This design was run with a modified .lib file in place of the original IHP SG13G2 PDK's. Gate delays, capacitances and power were changed (see the excerpt below), so these are not the results of the original IHP SG13G2. The PDK's .lef, .gds and wire RC files are unchanged.

### config.mk
export PLATFORM = ihp-sg13g2
export DESIGN_NAME = id_ex_register
export DESIGN_NICKNAME = d
export VERILOG_FILES = /design/src/rtl/id_ex_register.sv
export SDC_FILE = /design/constraint.sdc
export NUM_CORES = 1
export LEC_CHECK = 0
export ABC_AREA = 1
export BUFFER_PORTS_ARGS = -buffer_cell sg13g2_buf_1
export CAP_MARGIN = 25
export CORE_ASPECT_RATIO = 1.2
export CORE_MARGIN = 22
export CORE_UTILIZATION = 30
export CTS_BUF_LIST = sg13g2_buf_16
export DETAILED_ROUTE_END_ITERATION = 16
export LIB_FILES = /design/modified/sg13g2_stdcell_typ_1p20V_25C.lib
export PLACE_DENSITY = 0.65
export SETUP_SLACK_MARGIN = 0.4
export SYNTH_ARGS = -nofsm -noshare
export SYNTH_HDL_FRONTEND = slang
export SYNTH_SLANG_ARGS = --single-unit
### constraint.sdc
create_clock -name clk -period 5.89 [get_ports clk]
set_input_delay 0.589 -clock clk [delete_from_list [all_inputs] [get_ports clk]]
set_output_delay 0.589 -clock clk [all_outputs]
set_load 0.1 [all_outputs]
### src/rtl/id_ex_register.sv
// Decode-to-execute pipeline register for the 5-stage RV32 core.
// Holds on stall, inserts an all-zero bubble on flush, and counts inserted bubbles.
module id_ex_register #(
  parameter int DATA_WIDTH     = 32,
  parameter int REG_ADDR_WIDTH = 5,
  parameter int CNT_WIDTH      = 16
) (
  input  logic                      clk,
  input  logic                      rst,
  input  logic                      StallE,
  input  logic                      FlushE,
  input  logic                      ValidD,
  input  logic                      RegWriteD,
  input  logic                      MemWriteD,
  input  logic [1:0]                ResultSrcD,
  input  logic                      JumpD,
  input  logic                      BranchD,
  input  logic                      ALUSrcD,
  input  logic                      ALUSrcAD,
  input  logic                      SumSrcD,
  input  logic                      ControlSignalD,
  input  logic [3:0]                ALUControlD,
  input  logic [1:0]                StoreSrcD,
  input  logic [2:0]                TypeBranchD,
  input  logic [2:0]                LoadSrcD,
  input  logic [DATA_WIDTH-1:0]     RD1D,
  input  logic [DATA_WIDTH-1:0]     RD2D,
  input  logic [REG_ADDR_WIDTH-1:0] Rs1D,
  input  logic [REG_ADDR_WIDTH-1:0] Rs2D,
  input  logic [REG_ADDR_WIDTH-1:0] RdD,
  input  logic [DATA_WIDTH-1:0]     PCD,
  input  logic [DATA_WIDTH-1:0]     PCPlus4D,
  input  logic [DATA_WIDTH-1:0]     ImmExtD,
  output logic                      RegWriteE,
  output logic                      MemWriteE,
  output logic [1:0]                ResultSrcE,
  output logic                      JumpE,
  output logic                      BranchE,
  output logic                      ALUSrcE,
  output logic                      ALUSrcAE,
  output logic                      SumSrcE,
  output logic                      ControlSignalE,
  output logic [3:0]                ALUControlE,
  output logic [1:0]                StoreSrcE,
  output logic [2:0]                TypeBranchE,
  output logic [2:0]                LoadSrcE,
  output logic [DATA_WIDTH-1:0]     RD1E,
  output logic [DATA_WIDTH-1:0]     RD2E,
  output logic [REG_ADDR_WIDTH-1:0] Rs1E,
  output logic [REG_ADDR_WIDTH-1:0] Rs2E,
  output logic [REG_ADDR_WIDTH-1:0] RdE,
  output logic [DATA_WIDTH-1:0]     PCE,
  output logic [DATA_WIDTH-1:0]     PCPlus4E,
  output logic [DATA_WIDTH-1:0]     ImmExtE,
  output logic                      ValidE,
  output logic [CNT_WIDTH-1:0]      BubbleCountE
);

  typedef struct packed {
    logic                      reg_write;
    logic                      mem_write;
    logic [1:0]                result_src;
    logic                      jump;
    logic                      branch;
    logic                      alu_src;
    logic                      alu_src_a;
    logic                      sum_src;
    logic                      control_signal;
    logic [3:0]                alu_control;
    logic [1:0]                store_src;
    logic [2:0]                type_branch;
    logic [2:0]                load_src;
    logic [DATA_WIDTH-1:0]     rd1;
    logic [DATA_WIDTH-1:0]     rd2;
    logic [REG_ADDR_WIDTH-1:0] rs1;
    logic [REG_ADDR_WIDTH-1:0] rs2;
    logic [REG_ADDR_WIDTH-1:0] rd;
    logic [DATA_WIDTH-1:0]     pc;
    logic [DATA_WIDTH-1:0]     pc_plus4;
    logic [DATA_WIDTH-1:0]     imm_ext;
    logic                      valid;
  } stage_t;

  localparam logic [CNT_WIDTH-1:0] CNT_ONE = {{(CNT_WIDTH-1){1'b0}}, 1'b1};

  stage_t               stage_d, stage_q;
  logic [CNT_WIDTH-1:0] bubble_cnt_d, bubble_cnt_q;
  logic                 load_bubble;

  always_comb begin
    stage_d      = stage_q;
    bubble_cnt_d = bubble_cnt_q;
    load_bubble  = 1'b0;
    if (FlushE) begin
      stage_d     = '0;
      load_bubble = 1'b1;
    end else if (!StallE) begin
      stage_d.reg_write      = RegWriteD;
      stage_d.mem_write      = MemWriteD;
      stage_d.result_src     = ResultSrcD;
      stage_d.jump           = JumpD;
      stage_d.branch         = BranchD;
      stage_d.alu_src        = ALUSrcD;
      stage_d.alu_src_a      = ALUSrcAD;
      stage_d.sum_src        = SumSrcD;
      stage_d.control_signal = ControlSignalD;
      stage_d.alu_control    = ALUControlD;
      stage_d.store_src      = StoreSrcD;
      stage_d.type_branch    = TypeBranchD;
      stage_d.load_src       = LoadSrcD;
      stage_d.rd1            = RD1D;
      stage_d.rd2            = RD2D;
      stage_d.rs1            = Rs1D;
      stage_d.rs2            = Rs2D;
      stage_d.rd             = RdD;
      stage_d.pc             = PCD;
      stage_d.pc_plus4       = PCPlus4D;
      stage_d.imm_ext        = ImmExtD;
      stage_d.valid          = ValidD;
      load_bubble            = !ValidD;
    end
    // Saturate rather than wrap so a long-running counter never reads low.
    if (load_bubble && (bubble_cnt_q != '1)) begin
      bubble_cnt_d = bubble_cnt_q + CNT_ONE;
    end
  end

  always_ff @(posedge clk or posedge rst) begin
    if (rst) begin
      stage_q      <= '0;
      bubble_cnt_q <= '0;
    end else begin
      stage_q      <= stage_d;
      bubble_cnt_q <= bubble_cnt_d;
    end
  end

  assign RegWriteE      = stage_q.reg_write;
  assign MemWriteE      = stage_q.mem_write;
  assign ResultSrcE     = stage_q.result_src;
  assign JumpE          = stage_q.jump;
  assign BranchE        = stage_q.branch;
  assign ALUSrcE        = stage_q.alu_src;
  assign ALUSrcAE       = stage_q.alu_src_a;
  assign SumSrcE        = stage_q.sum_src;
  assign ControlSignalE = stage_q.control_signal;
  assign ALUControlE    = stage_q.alu_control;
  assign StoreSrcE      = stage_q.store_src;
  assign TypeBranchE    = stage_q.type_branch;
  assign LoadSrcE       = stage_q.load_src;
  assign RD1E           = stage_q.rd1;
  assign RD2E           = stage_q.rd2;
  assign Rs1E           = stage_q.rs1;
  assign Rs2E           = stage_q.rs2;
  assign RdE            = stage_q.rd;
  assign PCE            = stage_q.pc;
  assign PCPlus4E       = stage_q.pc_plus4;
  assign ImmExtE        = stage_q.imm_ext;
  assign ValidE         = stage_q.valid;
  assign BubbleCountE   = bubble_cnt_q;

endmodule

### ihp-sg13g2_excerpts/config.mk
# Some lines of ihp-sg13g2/config.mk
# The design's config.mk overrides what is set with ?=.
export DONT_USE_CELLS += \
sg13g2_lgcp_1 \
sg13g2_sighold \
sg13g2_slgcp_1 \
sg13g2_dfrbp_2
export IO_PLACER_V ?= Metal2
export IO_PLACER_H ?= Metal3
export MIN_ROUTING_LAYER    ?= Metal2
export MAX_ROUTING_LAYER    ?= Metal5
### ihp-sg13g2_excerpts/tech.lef
# Some lines of ihp-sg13g2/lef/sg13g2_tech.lef
LAYER Metal1
  TYPE ROUTING ;
  DIRECTION HORIZONTAL ;
  PITCH 0.42 ;
  WIDTH 0.16 ;
END Metal1
LAYER Metal2
  TYPE ROUTING ;
  DIRECTION VERTICAL ;
  PITCH 0.48 ;
  WIDTH 0.20 ;
END Metal2
LAYER Metal3
  TYPE ROUTING ;
  DIRECTION HORIZONTAL ;
  PITCH 0.42 ;
  WIDTH 0.20 ;
END Metal3
LAYER Metal4
  TYPE ROUTING ;
  DIRECTION VERTICAL ;
  PITCH 0.48 ;
  WIDTH 0.20 ;
END Metal4
LAYER Metal5
  TYPE ROUTING ;
  DIRECTION HORIZONTAL ;
  PITCH 0.42 ;
  WIDTH 0.20 ;
END Metal5
# Some lines of ihp-sg13g2/lef/sg13g2_stdcell.lef
SITE CoreSite
  CLASS CORE ;
  SIZE 0.48 BY 3.78 ;
END CoreSite
### ihp-sg13g2_excerpts/setRC.tcl
# Some lines of ihp-sg13g2/setRC.tcl
# Resistance in kohm and capacitance in pF, per um of wire. Final timing uses extracted values instead.
set_layer_rc -layer Metal2 -resistance 2.53519E-03 -capacitance 1.69121E-04
set_layer_rc -layer Metal3 -resistance 1.54329E-03 -capacitance 1.82832E-04
set_layer_rc -layer Metal4 -resistance 6.31424E-04 -capacitance 1.66454E-04
set_layer_rc -layer Metal5 -resistance 6.84051E-04 -capacitance 8.57431E-05
set_wire_rc -signal -resistance 2.07259E-03 -capacitance 1.73072E-04
set_wire_rc -clock -resistance 2.48603E-03 -capacitance 1.44812E-04
### ihp-sg13g2_excerpts/modified/cells.lib
/* modified .lib: these are not the original PDK's values */
/* An excerpt, not the whole library; the values are the modified ones that the flow read. Cells:
   for some kinds of gate, the type with the most instances after synthesis of run 1. Some cells of
   the worst setup path after layout of run 1 are included. Delay tables are given for some arcs of
   that path, cut to the rows and columns near its slews and loads. The other tables are samples,
   cut to their first index points. Everything else is left out. */
/* /design/modified/sg13g2_stdcell_typ_1p20V_25C.lib (modified) */
library (sg13g2_stdcell_typ_1p20V_25C) {
  delay_model : table_lookup;
  capacitive_load_unit (1,pf);
  leakage_power_unit : "1pW";
  time_unit : "1ns";
  voltage_unit : "1V";
  nom_voltage : 1.2;
  power_lut_template (POWER_7x7ds1) {
    variable_1 : input_transition_time;
    variable_2 : total_output_net_capacitance;
  }
  lu_table_template (TIMING_DELAY_7x7ds1) {
    variable_1 : input_net_transition;
    variable_2 : total_output_net_capacitance;
  }
  power_lut_template (passive_POWER_7x1ds1) {
    variable_1 : input_transition_time;
  }
  cell (sg13g2_a21oi_1) {
    area : 9.072;
    cell_leakage_power : 247.27;
    pin (Y) {
      direction : "output";
      function : "!((A1*A2)+B1)";
      timing () {
        related_pin : "A1";
        timing_sense : negative_unate;
        timing_type : combinational;
        cell_rise (TIMING_DELAY_7x7ds1) {
          index_1 ("0.0186, 0.0966, 0.174");
          index_2 ("0.001, 0.0234, 0.039");
          values ( \
            "0.0342444, 0.130453, 0.196177", \
            "0.0530329, 0.154148, 0.220182", \
            "0.0633177, 0.17407, 0.240944" \
          );
        }
      }
    }
    pin (A1) {
      direction : "input";
      capacitance : 0.00322489;
    }
    pin (A2) {
      direction : "input";
      capacitance : 0.00326295;
    }
    pin (B1) {
      direction : "input";
      capacitance : 0.00307977;
    }
  }
  cell (sg13g2_buf_1) {
    area : 7.2576;
    cell_leakage_power : 237.182;
    pin (X) {
      direction : "output";
      function : "A";
      timing () {
        related_pin : "A";
        timing_sense : positive_unate;
        timing_type : combinational;
        cell_rise (TIMING_DELAY_7x7ds1) {
          index_1 ("0.0186, 0.0966, 0.174, 0.3294");
          index_2 ("0.001, 0.0234, 0.039, 0.0648");
          values ( \
            "0.0521859, 0.121081, 0.166836, 0.24236", \
            "0.087123, 0.156689, 0.202519, 0.277925", \
            "0.108977, 0.179318, 0.22506, 0.300593", \
            "0.139553, 0.212839, 0.258495, 0.333687" \
          );
        }
      }
    }
    pin (A) {
      direction : "input";
      capacitance : 0.00185598;
    }
  }
  cell (sg13g2_dfrbpq_1) {
    area : 48.9888;
    cell_leakage_power : 1031.24;
    pin (Q) {
      direction : "output";
      function : "IQ";
      timing () {
        related_pin : "CLK";
        timing_sense : non_unate;
        timing_type : rising_edge;
        cell_rise (TIMING_DELAY_7x7ds1) {
          index_1 ("0.0186, 0.0966, 0.174");
          index_2 ("0.001, 0.0234, 0.039");
          values ( \
            "0.161001, 0.228203, 0.272818", \
            "0.199699, 0.267493, 0.312228", \
            "0.226139, 0.293807, 0.338531" \
          );
        }
      }
    }
    pin (CLK) {
      direction : "input";
      capacitance : 0.00224344;
      internal_power () {
        rise_power (passive_POWER_7x1ds1) {
          index_1 ("0.0186, 0.0966, 0.174");
          values ( \
            "0.0146922, 0.0141785, 0.0142136" \
          );
        }
      }
    }
    pin (D) {
      direction : "input";
      capacitance : 0.00114989;
    }
    pin (RESET_B) {
      direction : "input";
      capacitance : 0.00412019;
    }
    ff (IQ,IQN) {
      clear : "RESET_B'";
      clocked_on : "CLK";
      next_state : "D";
    }
  }
  cell (sg13g2_inv_1) {
    area : 5.4432;
    cell_leakage_power : 76.8639;
    pin (Y) {
      direction : "output";
      function : "!(A)";
      timing () {
        related_pin : "A";
        timing_sense : negative_unate;
        timing_type : combinational;
        cell_fall (TIMING_DELAY_7x7ds1) {
          index_1 ("0.0186, 0.0966");
          index_2 ("0.001, 0.0234");
          values ( \
            "0.0268431, 0.0974001", \
            "0.0535737, 0.159098" \
          );
        }
      }
    }
    pin (A) {
      direction : "input";
      capacitance : 0.00229396;
    }
  }
  cell (sg13g2_nand2_1) {
    area : 7.2576;
    cell_leakage_power : 149.492;
    pin (Y) {
      direction : "output";
      function : "!(A*B)";
      timing () {
        related_pin : "A";
        timing_sense : negative_unate;
        timing_type : combinational;
        cell_rise (TIMING_DELAY_7x7ds1) {
          index_1 ("0.0186, 0.0966");
          index_2 ("0.039, 0.0648, 0.108");
          values ( \
            "0.117086, 0.181278, 0.288762", \
            "0.156862, 0.221494, 0.328924" \
          );
        }
      }
      internal_power () {
        related_pin : "B";
        rise_power (POWER_7x7ds1) {
          index_1 ("0.0186, 0.0966, 0.174");
          index_2 ("0.001, 0.0234, 0.039");
          values ( \
            "0.00224424, 0.00241398, 0.00238558", \
            "0.00206872, 0.00225736, 0.00226334", \
            "0.00220257, 0.00218641, 0.00222911" \
          );
        }
      }
    }
    pin (A) {
      direction : "input";
      capacitance : 0.00308795;
    }
    pin (B) {
      direction : "input";
      capacitance : 0.00318659;
    }
  }
  cell (sg13g2_nor2_1) {
    area : 7.2576;
    cell_leakage_power : 202.333;
    pin (Y) {
      direction : "output";
      function : "!(A+B)";
      timing () {
        related_pin : "A";
        timing_sense : negative_unate;
        timing_type : combinational;
        cell_rise (TIMING_DELAY_7x7ds1) {
          index_1 ("0.0186, 0.0966");
          index_2 ("0.001, 0.0234");
          values ( \
            "0.0553712, 0.22825", \
            "0.086606, 0.269333" \
          );
        }
      }
    }
    pin (A) {
      direction : "input";
      capacitance : 0.00340556;
    }
    pin (B) {
      direction : "input";
      capacitance : 0.00326935;
    }
  }
  cell (sg13g2_o21ai_1) {
    area : 9.072;
    cell_leakage_power : 150.702;
    pin (Y) {
      direction : "output";
      function : "!((A1+A2)*B1)";
      timing () {
        related_pin : "A2";
        timing_sense : negative_unate;
        timing_type : combinational;
        cell_fall (TIMING_DELAY_7x7ds1) {
          index_1 ("0.0966, 0.174, 0.3294");
          index_2 ("0.001, 0.0234");
          values ( \
            "0.0738274, 0.199114", \
            "0.0888201, 0.233229", \
            "0.106556, 0.288167" \
          );
        }
      }
      internal_power () {
        related_pin : "B1";
        rise_power (POWER_7x7ds1) {
          index_1 ("0.0186, 0.0966");
          index_2 ("0.001, 0.0234");
          values ( \
            "0.00127734, 0.0016647", \
            "0.00116167, 0.00148667" \
          );
        }
      }
    }
    pin (A1) {
      direction : "input";
      capacitance : 0.00401214;
    }
    pin (A2) {
      direction : "input";
      capacitance : 0.00397531;
    }
    pin (B1) {
      direction : "input";
      capacitance : 0.00381946;
    }
  }
  cell (sg13g2_xnor2_1) {
    area : 14.5152;
    cell_leakage_power : 321.366;
    pin (Y) {
      direction : "output";
      function : "!(A^B)";
      timing () {
        related_pin : "A";
        timing_sense : non_unate;
        timing_type : combinational;
        cell_rise (TIMING_DELAY_7x7ds1) {
          index_1 ("0.0186, 0.0966, 0.174");
          index_2 ("0.001, 0.0234, 0.039");
          values ( \
            "0.0707149, 0.24234, 0.359251", \
            "0.106519, 0.284158, 0.401543", \
            "0.128761, 0.320277, 0.438676" \
          );
        }
      }
    }
    pin (A) {
      direction : "input";
      capacitance : 0.0053407;
    }
    pin (B) {
      direction : "input";
      capacitance : 0.00483389;
    }
  }
}
The following results are with the modified .lib, not the original.
# --- Word level (Yosys, flattened, before mapping) ---
# Cells that the tools add are included.
word_totals:
  regBits: 214
  input_bits: 202
  output_inout_bits: 214
  wordCells: 32
classes:
  addsub: 1
  n_eq_ne: 2
  muxes: 4
  reduce_logical: 2
op_table:
  columns: ["operator", "count"]
  rows:
  - ["198-bit two-way mux", 2]
  - ["16-bit by 1-bit adder with 16-bit output, second input constant", 1]
  - ["16-bit inequality test, second input constant", 1]
  - ["1-bit two-way mux", 2]
  - ["2-bit by 1-bit inequality test with 1-bit output, second input constant", 1]
  - ["1-bit logical AND", 1]
  - ["1-bit zero test", 1]

# --- Depth between registers and ports, before layout ---
# Gate-level depths: netlist of run 1.
depth:
  ltp_word: 4
  mapped_depth: 14
  ltp_nobuf: 12

# --- Least setup slack after synthesis of run 1 ---
# Ideal clock, no wire load.
synth_path:
  path_type: "register to register"
  from: "register bubble_cnt_q[0], in the netlist BubbleCountE[0]"
  to: "register bubble_cnt_q[6], in the netlist BubbleCountE[6]"
  setup_time_ps: 121
  arrival_ps: 1966
  required_ps: 5769
  path_slack_ps: 3803
  path_stages_with_launch: 15
  cell_sequence: "dfrbpq_1 buf_8 nand3_1 inv_2 nand4_1 inv_2 nand4_1 inv_2 nand4_1 inv_2 nand4_1 a21oi_2 buf_8 nand2_2 nand2_2"
synth_via:
  elab_chain_cells: 2
synth_rtl:
  columns: ["element", "line", "text"]
  rows:
  - ["start: declaration", "87", "logic [CNT_WIDTH-1:0] bubble_cnt_d, bubble_cnt_q;"]
  - ["start signal: assignment", "134", "bubble_cnt_q <= bubble_cnt_d;"]
  - ["parallel branches: the longest is 2 deep, another holds 16-bit by 1-bit adder with 16-bit output", null, null]
# Several ways; the timed one is not identified.
# A chain may end at the register's enable or synchronous reset.

# --- Worst setup path after layout of run 1 ---
layout_path:
  from: "input FlushE"
  to: "register stage_q, in the netlist PCPlus4E[26]"
layout_via:
  elab_chain_cells: 1
layout_rtl:
  columns: ["element", "line", "text"]
  rows:
  - ["start: declaration", "11", "input logic FlushE,"]
  - ["2-bit by 1-bit inequality test with 1-bit output (no source line) / 198-bit two-way mux (equally long branches)", null, null]
  - ["end signal: assignment", "133", "stage_q <= stage_d;"]
  - ["end: declaration", "86", "stage_t stage_d, stage_q;"]
# Several ways; a longest one is shown, not always the timed one.

# --- Use of the excerpt's cells after synthesis of run 1 ---
synth_cell_usage:
  columns: ["cell_type", "count", "area_um2"]
  rows:
  - ["dfrbpq_1", 214, 10483.6]
  - ["nand2_1", 209, 1516.8]
  - ["inv_1", 205, 1115.9]
  - ["o21ai_1", 199, 1805.3]
  - ["buf_1", 47, 341.1]
  - ["nor2_1", 7, 50.8]
  - ["xnor2_1", 6, 87.1]
  - ["a21oi_1", 3, 27.2]
  - ["types not in the excerpt (13)", 61, 658.6]
  - ["all cells", 951, 16086.4]

# --- Worst setup path after layout of run 1, arc by arc ---
# Loads are pin plus wire capacitance. Wire resistance can move a delay away from a plain table lookup.
layout_path_start:
  path_type: "input to register"
  port_arrival_ns: 0.5890
layout_arcs:
  columns: ["cell_type", "pins", "edge_in_out", "wire_delay_in_ns", "input_slew_ns", "output_load_pF", "cell_delay_ns", "out_arrival_ns"]
  rows:
  - ["buf_1", "A to X", "rise to rise", 0.0000, 0.0001, 0.0068, 0.0617, 0.6508]
  - ["inv_1", "A to Y", "rise to fall", 0.0000, 0.0378, 0.0092, 0.0623, 0.7131]
  - ["nand2_1", "A to Y", "fall to rise", 0.0001, 0.0498, 0.0501, 0.1593, 0.8726]
  - ["buf_1", "A to X", "rise to rise", 0.0004, 0.1912, 0.0316, 0.2068, 1.0798]
  - ["buf_1", "A to X", "rise to rise", 0.0007, 0.1419, 0.0316, 0.1935, 1.2740]
  - ["buf_1", "A to X", "rise to rise", 0.0006, 0.1414, 0.0368, 0.2086, 1.4832]
  - ["buf_1", "A to X", "rise to rise", 0.0008, 0.1633, 0.0308, 0.1976, 1.6815]
  - ["buf_1", "A to X", "rise to rise", 0.0004, 0.1383, 0.0257, 0.1755, 1.8575]
  - ["buf_1", "A to X", "rise to rise", 0.0003, 0.1169, 0.0236, 0.1631, 2.0209]
  - ["buf_1", "A to X", "rise to rise", 0.0002, 0.1080, 0.0514, 0.2418, 2.2629]
  - ["o21ai_1", "A2 to Y", "rise to fall", 0.0007, 0.2247, 0.0063, 0.1316, 2.3952]
layout_path_end:
  arrival_ns: 2.3953
  required_ns: 5.9992
  path_slack_ns: 3.6039

The following results are with the modified .lib, not the original.
==> results of run 1 <==
-- layout make-up --
type | instances | area (sq um) | area share [%]
Timing Repair Buffer | 522 | 3788 | 18.08
Clock buffer | 33 | 1497 | 7.142
Clock inverter | 1 | 7.258 | 0.03463
Multi-Input combinational cell | 476 | 4037 | 19.26
Sequential cell | 214 | 10480 | 50.02
Inverter | 209 | 1145 | 5.463
-- Yosys cell counts --
cell	instances	area share [%]
sg13g2_a21o_1	1	0.079
sg13g2_a21oi_1	3	0.17
sg13g2_a21oi_2	1	0.090
sg13g2_a22oi_1	1	0.067
sg13g2_buf_1	47	2.1
sg13g2_buf_2	2	0.11
sg13g2_buf_4	1	0.090
sg13g2_buf_8	2	0.29
sg13g2_dfrbpq_1	214	65
sg13g2_inv_1	205	6.9
sg13g2_inv_2	4	0.18
sg13g2_nand2_1	209	9.4
sg13g2_nand2_2	20	1.4
sg13g2_nand3_1	16	0.90
sg13g2_nand4_1	6	0.41
sg13g2_nor2_1	7	0.32
sg13g2_nor2b_1	3	0.17
sg13g2_nor2b_2	1	0.079
sg13g2_o21ai_1	199	11
sg13g2_xnor2_1	6	0.54
sg13g2_xor2_1	3	0.27
-- per-layer routing --
| metal | up-vias | wire length, microns | global-route usage (%) |
|---|---|---|---|
| Metal1 | 4096 | - | - |
| Metal2 | 3627 | 23680 | 18.64 |
| Metal3 | 103 | 19370 | 11.60 |
| Metal4 | 0 | 623 | 0 |
| Metal5 | - | 0 | 0 |
-- where the power goes --
group | internal (mW) | total [mW] | switching [mW]
clock network | 0.635 | 1.00 | 0.364
logic | 0.0841 | 0.547 | 0.463
registers | 2.76 | 2.80 | 0.0385
total | 3.48 | 4.35 | 0.866
-- how the worst min path moves through the flow --
stage / start / cells after the start / to / slack (ps)
floorplan: BubbleCountE[2]$_DFFE_PP0P_ / 2 / BubbleCountE[2]$_DFFE_PP0P_ / 570
global placement: ValidE$_DFFE_PP0P_ / 2 / ValidE$_DFFE_PP0P_ / 310
detailed placement: ValidE$_DFFE_PP0P_ / 2 / ValidE$_DFFE_PP0P_ / 310
CTS: ValidE$_DFFE_PP0P_ / 2 / ValidE$_DFFE_PP0P_ / 320
global route: ValidE$_DFFE_PP0P_ / 2 / ValidE$_DFFE_PP0P_ / 330
finish: ValidE$_DFFE_PP0P_ / 2 / ValidE$_DFFE_PP0P_ / 310
-- flip-flops by register name (all words and copies together) (netlist names) --
| register | cells |
|---|---|
| SumSrcE | 1 |
| ALUSrcE | 1 |
| ALUSrcAE | 1 |
| Rs1E | 5 |
| RD1E | 32 |
| ResultSrcE | 2 |
| ValidE | 1 |
| ImmExtE | 32 |
| RD2E | 32 |
| JumpE | 1 |
| StoreSrcE | 2 |
| MemWriteE | 1 |
| RdE | 5 |
| ControlSignalE | 1 |
| RegWriteE | 1 |
| BubbleCountE | 16 |
| Rs2E | 5 |
| PCPlus4E | 32 |
| ALUControlE | 4 |
| BranchE | 1 |
| TypeBranchE | 3 |
| PCE | 32 |
| LoadSrcE | 3 |
-- kinds of logic (layout without fill, tap and decap cells) --
family	Yosys count	count (layout)	synth area share, %
and+or+nand+nor	262	262	12.66
buffers and inverters	261	765	9.734
AOI/OAI and AO/OA	205	205	11.63
DFF	214	214	65.17
xor gates and xnor gates	9	9	0.8121
-- critical path, cell delays in order --
cell	delay [ps]
sg13g2_buf_1	60
sg13g2_inv_1	60
sg13g2_nand2_1	160
sg13g2_buf_1	210
sg13g2_buf_1	190
sg13g2_buf_1	210
sg13g2_buf_1	200
sg13g2_buf_1	180
sg13g2_buf_1	160
sg13g2_buf_1	240
sg13g2_o21ai_1	130
-- cell usage in the layout (no fill, tap or decap), drive strengths merged --
cell    count
a22oi       1
nor2b       4
xnor2       6
a21oi       4
inv       210
nand3      16
o21ai     199
nor2        7
xor2        3
a21o        1
nand4       6
buf       555
dfrbpq    214
nand2     229
-- per-stage QoR --
step           power [mW]  std cells  hold slack [ps]  util, %
2_1_floorplan       3.282        951            565.3        -
3_3_place_gp        3.367       1421            310.2    36.92
3_5_place_dp        3.374       1421            310.4    36.92
4_1_cts             4.368       1455            317.9    39.78
5_1_grt             4.454       1455            329.9    39.78
6_report            4.354       1455            306.0    39.78
==> insert_results.sql, run 1 <==
INSERT INTO impl_metrics (metric_group, metric, value, unit) VALUES
('global_route', 'grt_pass1_vias', '8286', ''),
('timing', 'least_margin_pin_slew', '600.4', 'ps'),
('worst_setup_path', 'capture_point_of_the_worst_path', 'PCPlus4E[26]$_DFFE_PP0P_', ''),
('clock_tree', 'cts.clk_slew.worst_paths', '20', 'ps'),
('clock_tree', 'clkLatencyLatePin', '250', 'ps'),
('place', 'detailedPlacementHpwl', '36.85', 'mm'),
('worst_setup_path', 'reg2reg_depth', '13', ''),
('worst_setup_path', 'setup.worst_path.start_class', 'input port', ''),
('clock_tree', 'cts_buffer_depth', '3', ''),
('worst_setup_path', 'critical_path.reg2reg.startpoint', 'BubbleCountE[0]$_DFFE_PP0P_', ''),
('route', 'avgRoutedWirePerCell', '30.01', 'microns'),
('place', 'detailedPlace.worstSlack', '3356', 'ps'),
('route', 'detail_route.iter0.violations', '344', ''),
('global_route', 'grt_antenna_before_repair', '0', ''),
('die', 'die_area', '0.07602', 'sq mm'),
('clock_tree', 'h_tree_lvl_count', '2', ''),
('global_route', 'global_route_wire_length_before_repair', '63.73', 'mm'),
('place', 'placed_cell_area', '0.01945', 'sq mm'),
('die', 'die-width', '255.4', 'microns'),
('worst_setup_path', 'timing.critical_path.required', '6000', 'ps'),
('worst_setup_path', 'timing.critical_path.arrival', '2400', 'ps'),
('die', 'effective_utilization_at_floorplan', '30.53', '%'),
('clock_tree', 'ctsHoldBuffers', '0', ''),
('timing', 'worst_clock_skew', '2.920', 'ps'),
('outcome', 'run_status', 'finished, final reports clean', ''),
('pwr', 'p_leak', '3734', 'nW'),
('clock_tree', 'cts-buffers-inserted', '32', ''),
('clock_tree', 'postCtsSetupRepairBufs', '0', ''),
('timing', 'number_of_max_fanout_violations_in_the_final_report', '0', ''),
('worst_setup_path', 'rrSetupSlack', '3740', 'ps'),
('global_route', 'grt_start_max_net_pins', '9', ''),
('pwr', 'worst_ir_drop_vdd', '2.308', 'mV'),
('timing', 'fin_crit', '2286', 'ps'),
('worst_setup_path', 'critPathLaunch', 'FlushE', ''),
('global_route', 'track_usage', '7.378', '%'),
('worst_setup_path', 'critPathKind', 'input port to register', ''),
('layout', 'drive_gt1_share', '4.124', '%'),
('clock_tree', 'tritoncts', 'done', ''),
('place', 'portBuffers', '415', ''),
('route', 'wl_final', '43.67', 'mm'),
('synth', 'avgSynthCellArea', '16.92', 'sq um'),
('worst_setup_path', 'worst_setup_path_end_kind', 'register', ''),
('job', 'max_cap_viol_count', '0', ''),
('timing', 'max_freq', '437.4', 'MHz'),
('min_path', 'hold_path_class', 'register to register', ''),
('die', 'tap_cells', '0', ''),
('synth', 'seq_area_frac_synth', '65.17', '%'),
('layout', 'nets', '1657', ''),
('clock_tree', 'cts_sinks', '214', ''),
('layout', 'fill_cells', '3268', ''),
('layout', 'antenna-diode-count', '0', ''),
('die', 'fp.coreArea', '0.05269', 'sq mm'),
('route', 'drt-pass1-iter-count', '4', ''),
('die', 'pin_count', '416', ''),
('timing', 'setup_ws', '3604', 'ps'),
('synth', 'synth.cell_area', '0.01609', 'sq mm'),
('synth', 'post_synth_net_total', '1153', ''),
('die', 'die-height', '297.7', 'microns'),
('layout', 'final_area', '0.02096', 'sq mm'),
('clock_tree', 'clock-root-buffer', 'sg13g2_buf_16', ''),
('timing', 'fin_setup_tns', '0', 'ps'),
('synth', 'yosys_register_bits', '214', ''),
('route', 'detail-route-antenna-nets', '0', ''),
('timing', 'slew_violations', '0', ''),
('synth', 'yosysWarningCount', '1', ''),
('timing', 'finalSetupViolations', '0', ''),
('worst_setup_path', 'worst-path-max-fanout', '8', ''),
('die', 'fp-row-count', '66', ''),
('timing', 'final_critical_path_share_of_the_clock_period', '38.81', '%'),
('synth', 'netlist_instances', '951', ''),
('layout', 'syn2layout_area_growth', '30.28', '%'),
('place', 'gp_congestion', '0.6128', ''),
('global_route', 'total_global_routing_overflow', '0', ''),
('worst_setup_path', 'worst_r2r_endpoint', 'BubbleCountE[6]$_DFFE_PP0P_', ''),
('clock_tree', 'cts_resized', '0', ''),
('route', 'post-route-drc-count', '0', ''),
('route', 'route.detailed.vias_per_inst', '5.379', ''),
('synth', 'ys_types', '21', ''),
('timing', 'slew-limit-headroom', '76.06', '%'),
('pwr', 'power_density', '207.7', 'mW/mm^2'),
('route', 'dr_total_vias', '7826', ''),
('timing', 'report.final.hold_viol_count', '0', ''),
('timing', 'grt_setup_unrepaired', 'false', '');
No activity file was read; power rests on OpenSTA's default activity.
==> run 2: changes to the inputs <==
- clock period: 5.89 -> 2.23 ns (I/O delays scaled with it)
The following results are with the modified .lib, not the original.
==> insert_results.sql, run 2 (same netlist as run 1, synthesis figures left out) <==
INSERT INTO impl_metrics (metric_group, metric, value, unit) VALUES
('outcome', 'run_status', 'finished, final reports clean', ''),
('min_path', 'hold_path_class', 'input port to register', ''),
('worst_setup_path', 'rrSetupSlack', '560', 'ps'),
('die', 'tap_cells', '0', ''),
('layout', 'seqCellArea', '0.01049', 'sq mm'),
('route', 'routed-wl-metal3', '19.75', 'mm'),
('clock_tree', 'cts_buffer_depth', '3', ''),
('die', 'die-height', '297.7', 'microns'),
('worst_setup_path', 'timing.critical_path.required', '2360', 'ps'),
('min_path', 'timing.hold.worst_endpoint', 'RD2E[16]$_DFFE_PP0P_', ''),
('min_path', 'timing.hold.worst_path_depth', '3', ''),
('layout', 'antenna-diode-count', '0', ''),
('worst_setup_path', 'worst_setup_path_end_kind', 'register', ''),
('worst_setup_path', 'critical_path.reg2reg.startpoint', 'BubbleCountE[1]$_DFFE_PP0P_', ''),
('global_route', 'grt_pass1_vias', '8346', ''),
('clock_tree', 'h_tree_lvl_count', '2', ''),
('die', 'die_area', '0.07602', 'sq mm'),
('clock_tree', 'cts-buffers-inserted', '32', ''),
('route', 'detail_route.iter0.violations', '384', ''),
('route', 'route.detailed.vias_per_inst', '5.306', ''),
('layout', 'mostFrequentLayoutCell', 'sg13g2_buf_1', ''),
('die', 'fp-row-count', '66', ''),
('worst_setup_path', 'timing.critical_path.arrival', '1790', 'ps'),
('global_route', 'track_usage', '7.469', '%'),
('layout', 'nets', '1677', ''),
('timing', 'fin_crit', '1665', 'ps'),
('route', 'drt-pass1-iter-count', '4', ''),
('worst_setup_path', 'worst_r2r_endpoint', 'BubbleCountE[10]$_DFFE_PP0P_', ''),
('worst_setup_path', 'setup.worst_path.start_class', 'register', ''),
('timing', 'final_critical_path_share_of_the_clock_period', '74.67', '%'),
('worst_setup_path', 'worst-path-max-fanout', '7', ''),
('timing', 'fin_hold_ws', '143.8', 'ps'),
('pwr', 'power_density', '544.6', 'mW/mm^2'),
('route', 'dr_total_vias', '7827', ''),
('timing', 'fin_setup_tns', '0', 'ps'),
('timing', 'finalSetupViolations', '0', ''),
('clock_tree', 'clock-root-buffer', 'sg13g2_buf_16', ''),
('route', 'post-route-drc-count', '0', ''),
('route', 'metal4_length', '895', 'microns'),
('layout', 'drive_gt1_share', '5.153', '%'),
('route', 'detail_route.wirelength.metal2', '23.48', 'mm'),
('min_path', 'worstHoldStart', 'RD2D[16]', ''),
('global_route', 'grt_antenna_before_repair', '0', ''),
('die', 'effective_utilization_at_floorplan', '30.53', '%'),
('clock_tree', 'clkLatencyLatePin', '250', 'ps'),
('worst_setup_path', 'reg2reg_depth', '13', ''),
('global_route', 'global_route_wire_length_before_repair', '64.33', 'mm'),
('route', 'avgRoutedWirePerCell', '29.92', 'microns'),
('place', 'portBuffers', '415', ''),
('route', 'wl_final', '44.13', 'mm'),
('die', 'pin_count', '416', ''),
('layout', 'multi_input_comb_area', '0.004037', 'sq mm'),
('worst_setup_path', 'critPathKind', 'register to register', ''),
('timing', 'max_freq', '600.6', 'MHz'),
('timing', 'report.final.hold_viol_count', '0', ''),
('layout', 'fill_cells', '3315', ''),
('pwr', 'worst_ir_drop_vdd', '6.521', 'mV'),
('clock_tree', 'cts_sinks', '214', ''),
('timing', 'slew-limit-headroom', '79.39', '%'),
('job', 'max_cap_viol_count', '0', ''),
('place', 'detailedPlacementHpwl', '37.04', 'mm'),
('layout', 'layout_common_cells', 'sg13g2_buf_1 (531), sg13g2_dfrbpq_1 (210), sg13g2_nand2_1 (209)', ''),
('timing', 'worst_clock_skew', '1.658', 'ps'),
('route', 'detail-route-antenna-nets', '0', ''),
('clock_tree', 'tritoncts', 'done', ''),
('pwr', 'p_leak', '3698', 'nW'),
('timing', 'number_of_max_fanout_violations_in_the_final_report', '0', ''),
('layout', 'syn2layout_area_growth', '31.46', '%'),
('clock_tree', 'cts.clk_slew.worst_paths', '30', 'ps'),
('place', 'gp_congestion', '0.6130', ''),
('global_route', 'grt_start_max_net_pins', '9', ''),
('die', 'fp.coreArea', '0.05269', 'sq mm'),
('global_route', 'total_global_routing_overflow', '0', ''),
('die', 'die-width', '255.4', 'microns'),
('timing', 'least_margin_pin_slew', '516.7', 'ps'),
('timing', 'grt_setup_unrepaired', 'false', ''),
('timing', 'slew_violations', '0', '');
[run 2: cell count changes in the layout (fill, tap and decap cells not counted)]
cell / before / now
sg13g2_buf_1: 522 / 531
sg13g2_buf_2: 0 / 9
sg13g2_buf_4: 0 / 2
sg13g2_dfrbpq_1: 214 / 210
sg13g2_dfrbpq_2: 0 / 4
sg13g2_inv_1: 205 / 204
sg13g2_inv_4: 0 / 1
[run 2: timing repair]
| action | 4_1_cts | 5_1_grt |
|---|---|---|
| setup buffers | 1 | 6 |
| hold buffers | 0 | 0 |
| gates resized for setup | 1 | 3 |
| endpoints found under the setup margin | 7 | 14 |
| hold endpoints to repair | 0 | 0 |
| pin swaps | 1 | 1 |
[run 2: routing by layer]
metal	GRT usage, %	share of wire, %
Metal5	0	0
Metal2	18.72	53
Metal4	0.03988	2.0
Metal3	11.83	45
[run 2: per-stage QoR]
stage | cells | util [%] | worst slack (ps) | total power, mW | instance area [sq um]
after floorplan | 951 | - | 332.9 | 8.602 | 16100
after global placement | 1434 | 37.15 | 356.3 | 8.915 | 19580
after detailed placement | 1434 | 37.15 | 277.7 | 8.924 | 19580
after CTS | 1469 | 40.03 | 405.0 | 11.57 | 21090
after global routing | 1475 | 40.13 | 433.5 | 11.80 | 21150
final | 1475 | 40.13 | 565.0 | 11.52 | 21150
[run 2: worst max-delay path, stage by stage, from the launching register on]
cell             delay (ps)
sg13g2_dfrbpq_2         220
sg13g2_nand3_1          120
sg13g2_inv_2             70
sg13g2_nand4_1          120
sg13g2_inv_2             70
sg13g2_nand4_1          120
sg13g2_inv_2             80
sg13g2_nand4_1          180
sg13g2_inv_2             80
sg13g2_nand4_1          130
sg13g2_a21oi_2           90
sg13g2_buf_2            150
sg13g2_nand2_1           60
sg13g2_nand2_1           40
[run 2: area by class of cell]
cell class                      count  area share [%]
Clock buffer                       33           7.079
Clock inverter                      1         0.03432
Inverter                          209           5.440
Multi-Input combinational cell    476           19.09
Sequential cell                   214           49.61
Timing Repair Buffer              542           18.75
[run 2: power breakdown]
part / internal [mW] / switching, mW / total (mW)
logic: 0.230 / 1.23 / 1.46
registers: 7.31 / 0.100 / 7.41
clock network: 1.68 / 0.969 / 2.65
[run 2: worst max path at each step]
stage | cells after the start | startpoint | slack, ps | endpoint
floorplan | 14 | BubbleCountE[0]$_DFFE_PP0P_ | 330 | BubbleCountE[6]$_DFFE_PP0P_
global placement | 13 | BubbleCountE[1]$_DFFE_PP0P_ | 360 | BubbleCountE[0]$_DFFE_PP0P_
detailed placement | 13 | BubbleCountE[1]$_DFFE_PP0P_ | 280 | BubbleCountE[2]$_DFFE_PP0P_
CTS | 13 | BubbleCountE[1]$_DFFE_PP0P_ | 410 | BubbleCountE[10]$_DFFE_PP0P_
global route | 12 | BubbleCountE[0]$_DFFE_PP0P_ | 430 | BubbleCountE[7]$_DFFE_PP0P_
finish | 13 | BubbleCountE[1]$_DFFE_PP0P_ | 560 | BubbleCountE[10]$_DFFE_PP0P_
==> run 3: changes to the inputs <==
- clock period: 2.23 -> 1.6 ns (I/O delays scaled with it)
The following results are with the modified .lib, not the original.
==> insert_results.sql, run 3 (same netlist as run 1, synthesis figures left out) <==
INSERT INTO impl_metrics (metric_group, metric, value, unit) VALUES
('worst_setup_path', 'critical_path.reg2reg.startpoint', 'BubbleCountE[1]$_DFFE_PP0P_', ''),
('layout', 'final_area', '0.02144', 'sq mm'),
('clock_tree', 'cts_buffer_depth', '3', ''),
('min_path', 'hold_path_class', 'input port to register', ''),
('die', 'fp-row-count', '66', ''),
('pwr', 'power_switching_share', '19.97', '%'),
('route', 'wl_final', '44.52', 'mm'),
('outcome', 'run_status', 'finished, final reports clean', ''),
('die', 'fp.coreArea', '0.05269', 'sq mm'),
('worst_setup_path', 'timing.critical_path.required', '1730', 'ps'),
('job', 'max_cap_viol_count', '0', ''),
('pwr', 'power_density', '750.3', 'mW/mm^2'),
('route', 'avgRoutedWirePerCell', '29.50', 'microns'),
('worst_setup_path', 'cp_slowest_stage_delay', '200', 'ps'),
('pwr', 'intPower', '12.87', 'mW'),
('place', 'detailedPlacementHpwl', '37.27', 'mm'),
('timing', 'fin_crit', '1540', 'ps'),
('place', 'portBuffers', '415', ''),
('die', 'die_area', '0.07602', 'sq mm'),
('pwr', 'power.share.combinational', '13.2', '%'),
('timing', 'slew-limit-headroom', '79.76', '%'),
('timing', 'fin_setup_tns', '0', 'ps'),
('clock_tree', 'clkLatencyLatePin', '250', 'ps'),
('clock_tree', 'cts.clk_slew.worst_paths', '20', 'ps'),
('timing', 'report.final.hold_viol_count', '0', ''),
('timing', 'slew_violations', '0', ''),
('global_route', 'grt_antenna_before_repair', '0', ''),
('min_path', 'worstHoldStart', 'PCPlus4D[30]', ''),
('route', 'detail-route-antenna-nets', '0', ''),
('route', 'dr_total_vias', '8000', ''),
('worst_setup_path', 'timing.critical_path.arrival', '1670', 'ps'),
('timing', 'number_of_max_fanout_violations_in_the_final_report', '0', ''),
('timing', 'max_freq', '649.4', 'MHz'),
('global_route', 'track_usage', '7.483', '%'),
('layout', 'fill_cells', '3265', ''),
('die', 'effective_utilization_at_floorplan', '30.53', '%'),
('layout', 'nets', '1711', ''),
('die', 'pin_count', '416', ''),
('timing', 'worst_clock_skew', '1.821', 'ps'),
('clock_tree', 'cts-buffers-inserted', '32', ''),
('pwr', 'p_switching', '3.213', 'mW'),
('place', 'placed_cells_incl_taps', '1456', ''),
('route', 'post-route-drc-count', '0', ''),
('pwr', 'worst_ir_drop_vdd', '9.228', 'mV'),
('layout', 'antenna-diode-count', '0', ''),
('worst_setup_path', 'capture_point_of_the_worst_path', 'BubbleCountE[8]$_DFFE_PP0P_', ''),
('worst_setup_path', 'worst_setup_path_end_kind', 'register', ''),
('clock_tree', 'cts_sinks', '214', ''),
('route', 'drt-pass1-iter-count', '5', ''),
('layout', 'syn2layout_area_growth', '33.31', '%'),
('timing', 'final_critical_path_share_of_the_clock_period', '96.24', '%'),
('route', 'detail_route.iter0.violations', '386', ''),
('global_route', 'global_route_wire_length_before_repair', '63.83', 'mm'),
('timing', 'least_margin_pin_slew', '507.5', 'ps'),
('worst_setup_path', 'rrSetupSlack', '60', 'ps'),
('worst_setup_path', 'worst_r2r_endpoint', 'BubbleCountE[8]$_DFFE_PP0P_', ''),
('die', 'die-height', '297.7', 'microns'),
('global_route', 'total_global_routing_overflow', '0', ''),
('global_route', 'grt_start_max_net_pins', '9', ''),
('worst_setup_path', 'cpMostUsedCell', 'sg13g2_buf_1', ''),
('layout', 'drive_gt1_share', '6.759', '%'),
('worst_setup_path', 'worst-path-max-fanout', '3', ''),
('place', 'gp_congestion', '0.6137', ''),
('worst_setup_path', 'critPathKind', 'register to register', ''),
('die', 'tap_cells', '0', ''),
('worst_setup_path', 'crit_chain', 'nand3_1, buf_1, buf_1, buf_1, buf_1, nor2b_1, nand4_1, nor2b_1, nor2_1, nor2_1, nand3_1, nand2_2', ''),
('worst_setup_path', 'setup.worst_path.start_class', 'register', ''),
('layout', 'finalNonFillerCells', '1509', ''),
('place', 'placed_cell_area', '0.01977', 'sq mm'),
('layout', 'layout_common_cells', 'sg13g2_buf_1 (540), sg13g2_dfrbpq_1 (210), sg13g2_nand2_1 (209)', ''),
('layout', 'mostFrequentLayoutCell', 'sg13g2_buf_1', ''),
('timing', 'fin_hold_ws', '78.02', 'ps'),
('pwr', 'pwr-share-clk', '22.9', '%'),
('timing', 'grt_setup_unrepaired', 'true', ''),
('route', 'route.detailed.vias_per_inst', '5.302', ''),
('die', 'die-width', '255.4', 'microns'),
('pwr', 'pwr-share-seq', '64.0', '%'),
('worst_setup_path', 'slowest_stage', 'sg13g2_nand4_1', ''),
('clock_tree', 'ctsHoldBuffers', '0', ''),
('clock_tree', 'h_tree_lvl_count', '2', ''),
('timing', 'finalSetupViolations', '0', ''),
('global_route', 'grt_pass1_vias', '8240', ''),
('clock_tree', 'clock-root-buffer', 'sg13g2_buf_16', ''),
('clock_tree', 'tritoncts', 'done', ''),
('pwr', 'p_leak', '3693', 'nW'),
('worst_setup_path', 'reg2reg_depth', '12', ''),
('worst_setup_path', 'critPathLaunch', 'BubbleCountE[1]$_DFFE_PP0P_', '');
==> run 3: what timing repair did <==
item	4_1_cts	5_1_grt
setup buffers	16	3
pin swaps	6	5
gates resized for setup	12	2
endpoints found under the setup margin	17	18
==> run 3: worst min-delay path by stage <==
stage                                           to  slack (ps)  cells past startpoint
after floorplan                 ValidE$_DFFE_PP0P_         220                      1
after global placement          ValidE$_DFFE_PP0P_         290                      2
after detailed placement        ValidE$_DFFE_PP0P_         300                      2
after CTS                 PCPlus4E[13]$_DFFE_PP0P_          40                      3
after global routing      PCPlus4E[30]$_DFFE_PP0P_          30                      3
final                     PCPlus4E[30]$_DFFE_PP0P_          80                      3
==> run 3: through the flow <==
step	setup slack [ps]	utilization (%)	total power [mW]
4_1_cts	103.7	40.65	16.16
6_report	60.09	40.70	16.09
2_1_floorplan	-297.1	-	11.98
3_3_place_gp	36.73	37.52	12.45
3_5_place_dp	-4.792	37.52	12.48
5_1_grt	-62.75	40.70	16.47
==> run 3: layer usage <==
metal | vias up | track usage, % | routed length (microns)
Metal1 | 4187 | - | -
Metal5 | - | 0 | 0
Metal3 | 116 | 11.67 | 19690
Metal2 | 3697 | 18.92 | 23850
Metal4 | 0 | 0.1082 | 983
==> run 3: layout make-up <==
cell class	count	area, sq um	area share, %
timing repair buffer	576	4251	19.82
sequential	214	10490	48.92
clock inverter	1	7.258	0.03384
inverter	209	1158	5.398
multi-input combinational	476	4041	18.84
clock buffer	33	1497	6.980
==> run 3: power groups by stage <==
| stage | registers [mW] | clock network, mW | logic, mW |
|---|---|---|---|
| 5_1_grt | 10.3 | 3.92 | 2.23 |
| 6_report | 10.3 | 3.68 | 2.12 |
| 4_1_cts | 10.3 | 3.74 | 2.12 |
| 3_3_place_gp | 10.4 | 0 | 2.10 |
| 2_1_floorplan | 11.5 | 0 | 0.434 |
| 3_5_place_dp | 10.4 | 0 | 2.11 |
==> run 3: worst max-delay path, delay by kind of cell, from the launching register on <==
family,cells,cell delay (ps)
flops,1,180
simple gates,8,940
buf+inv,4,300
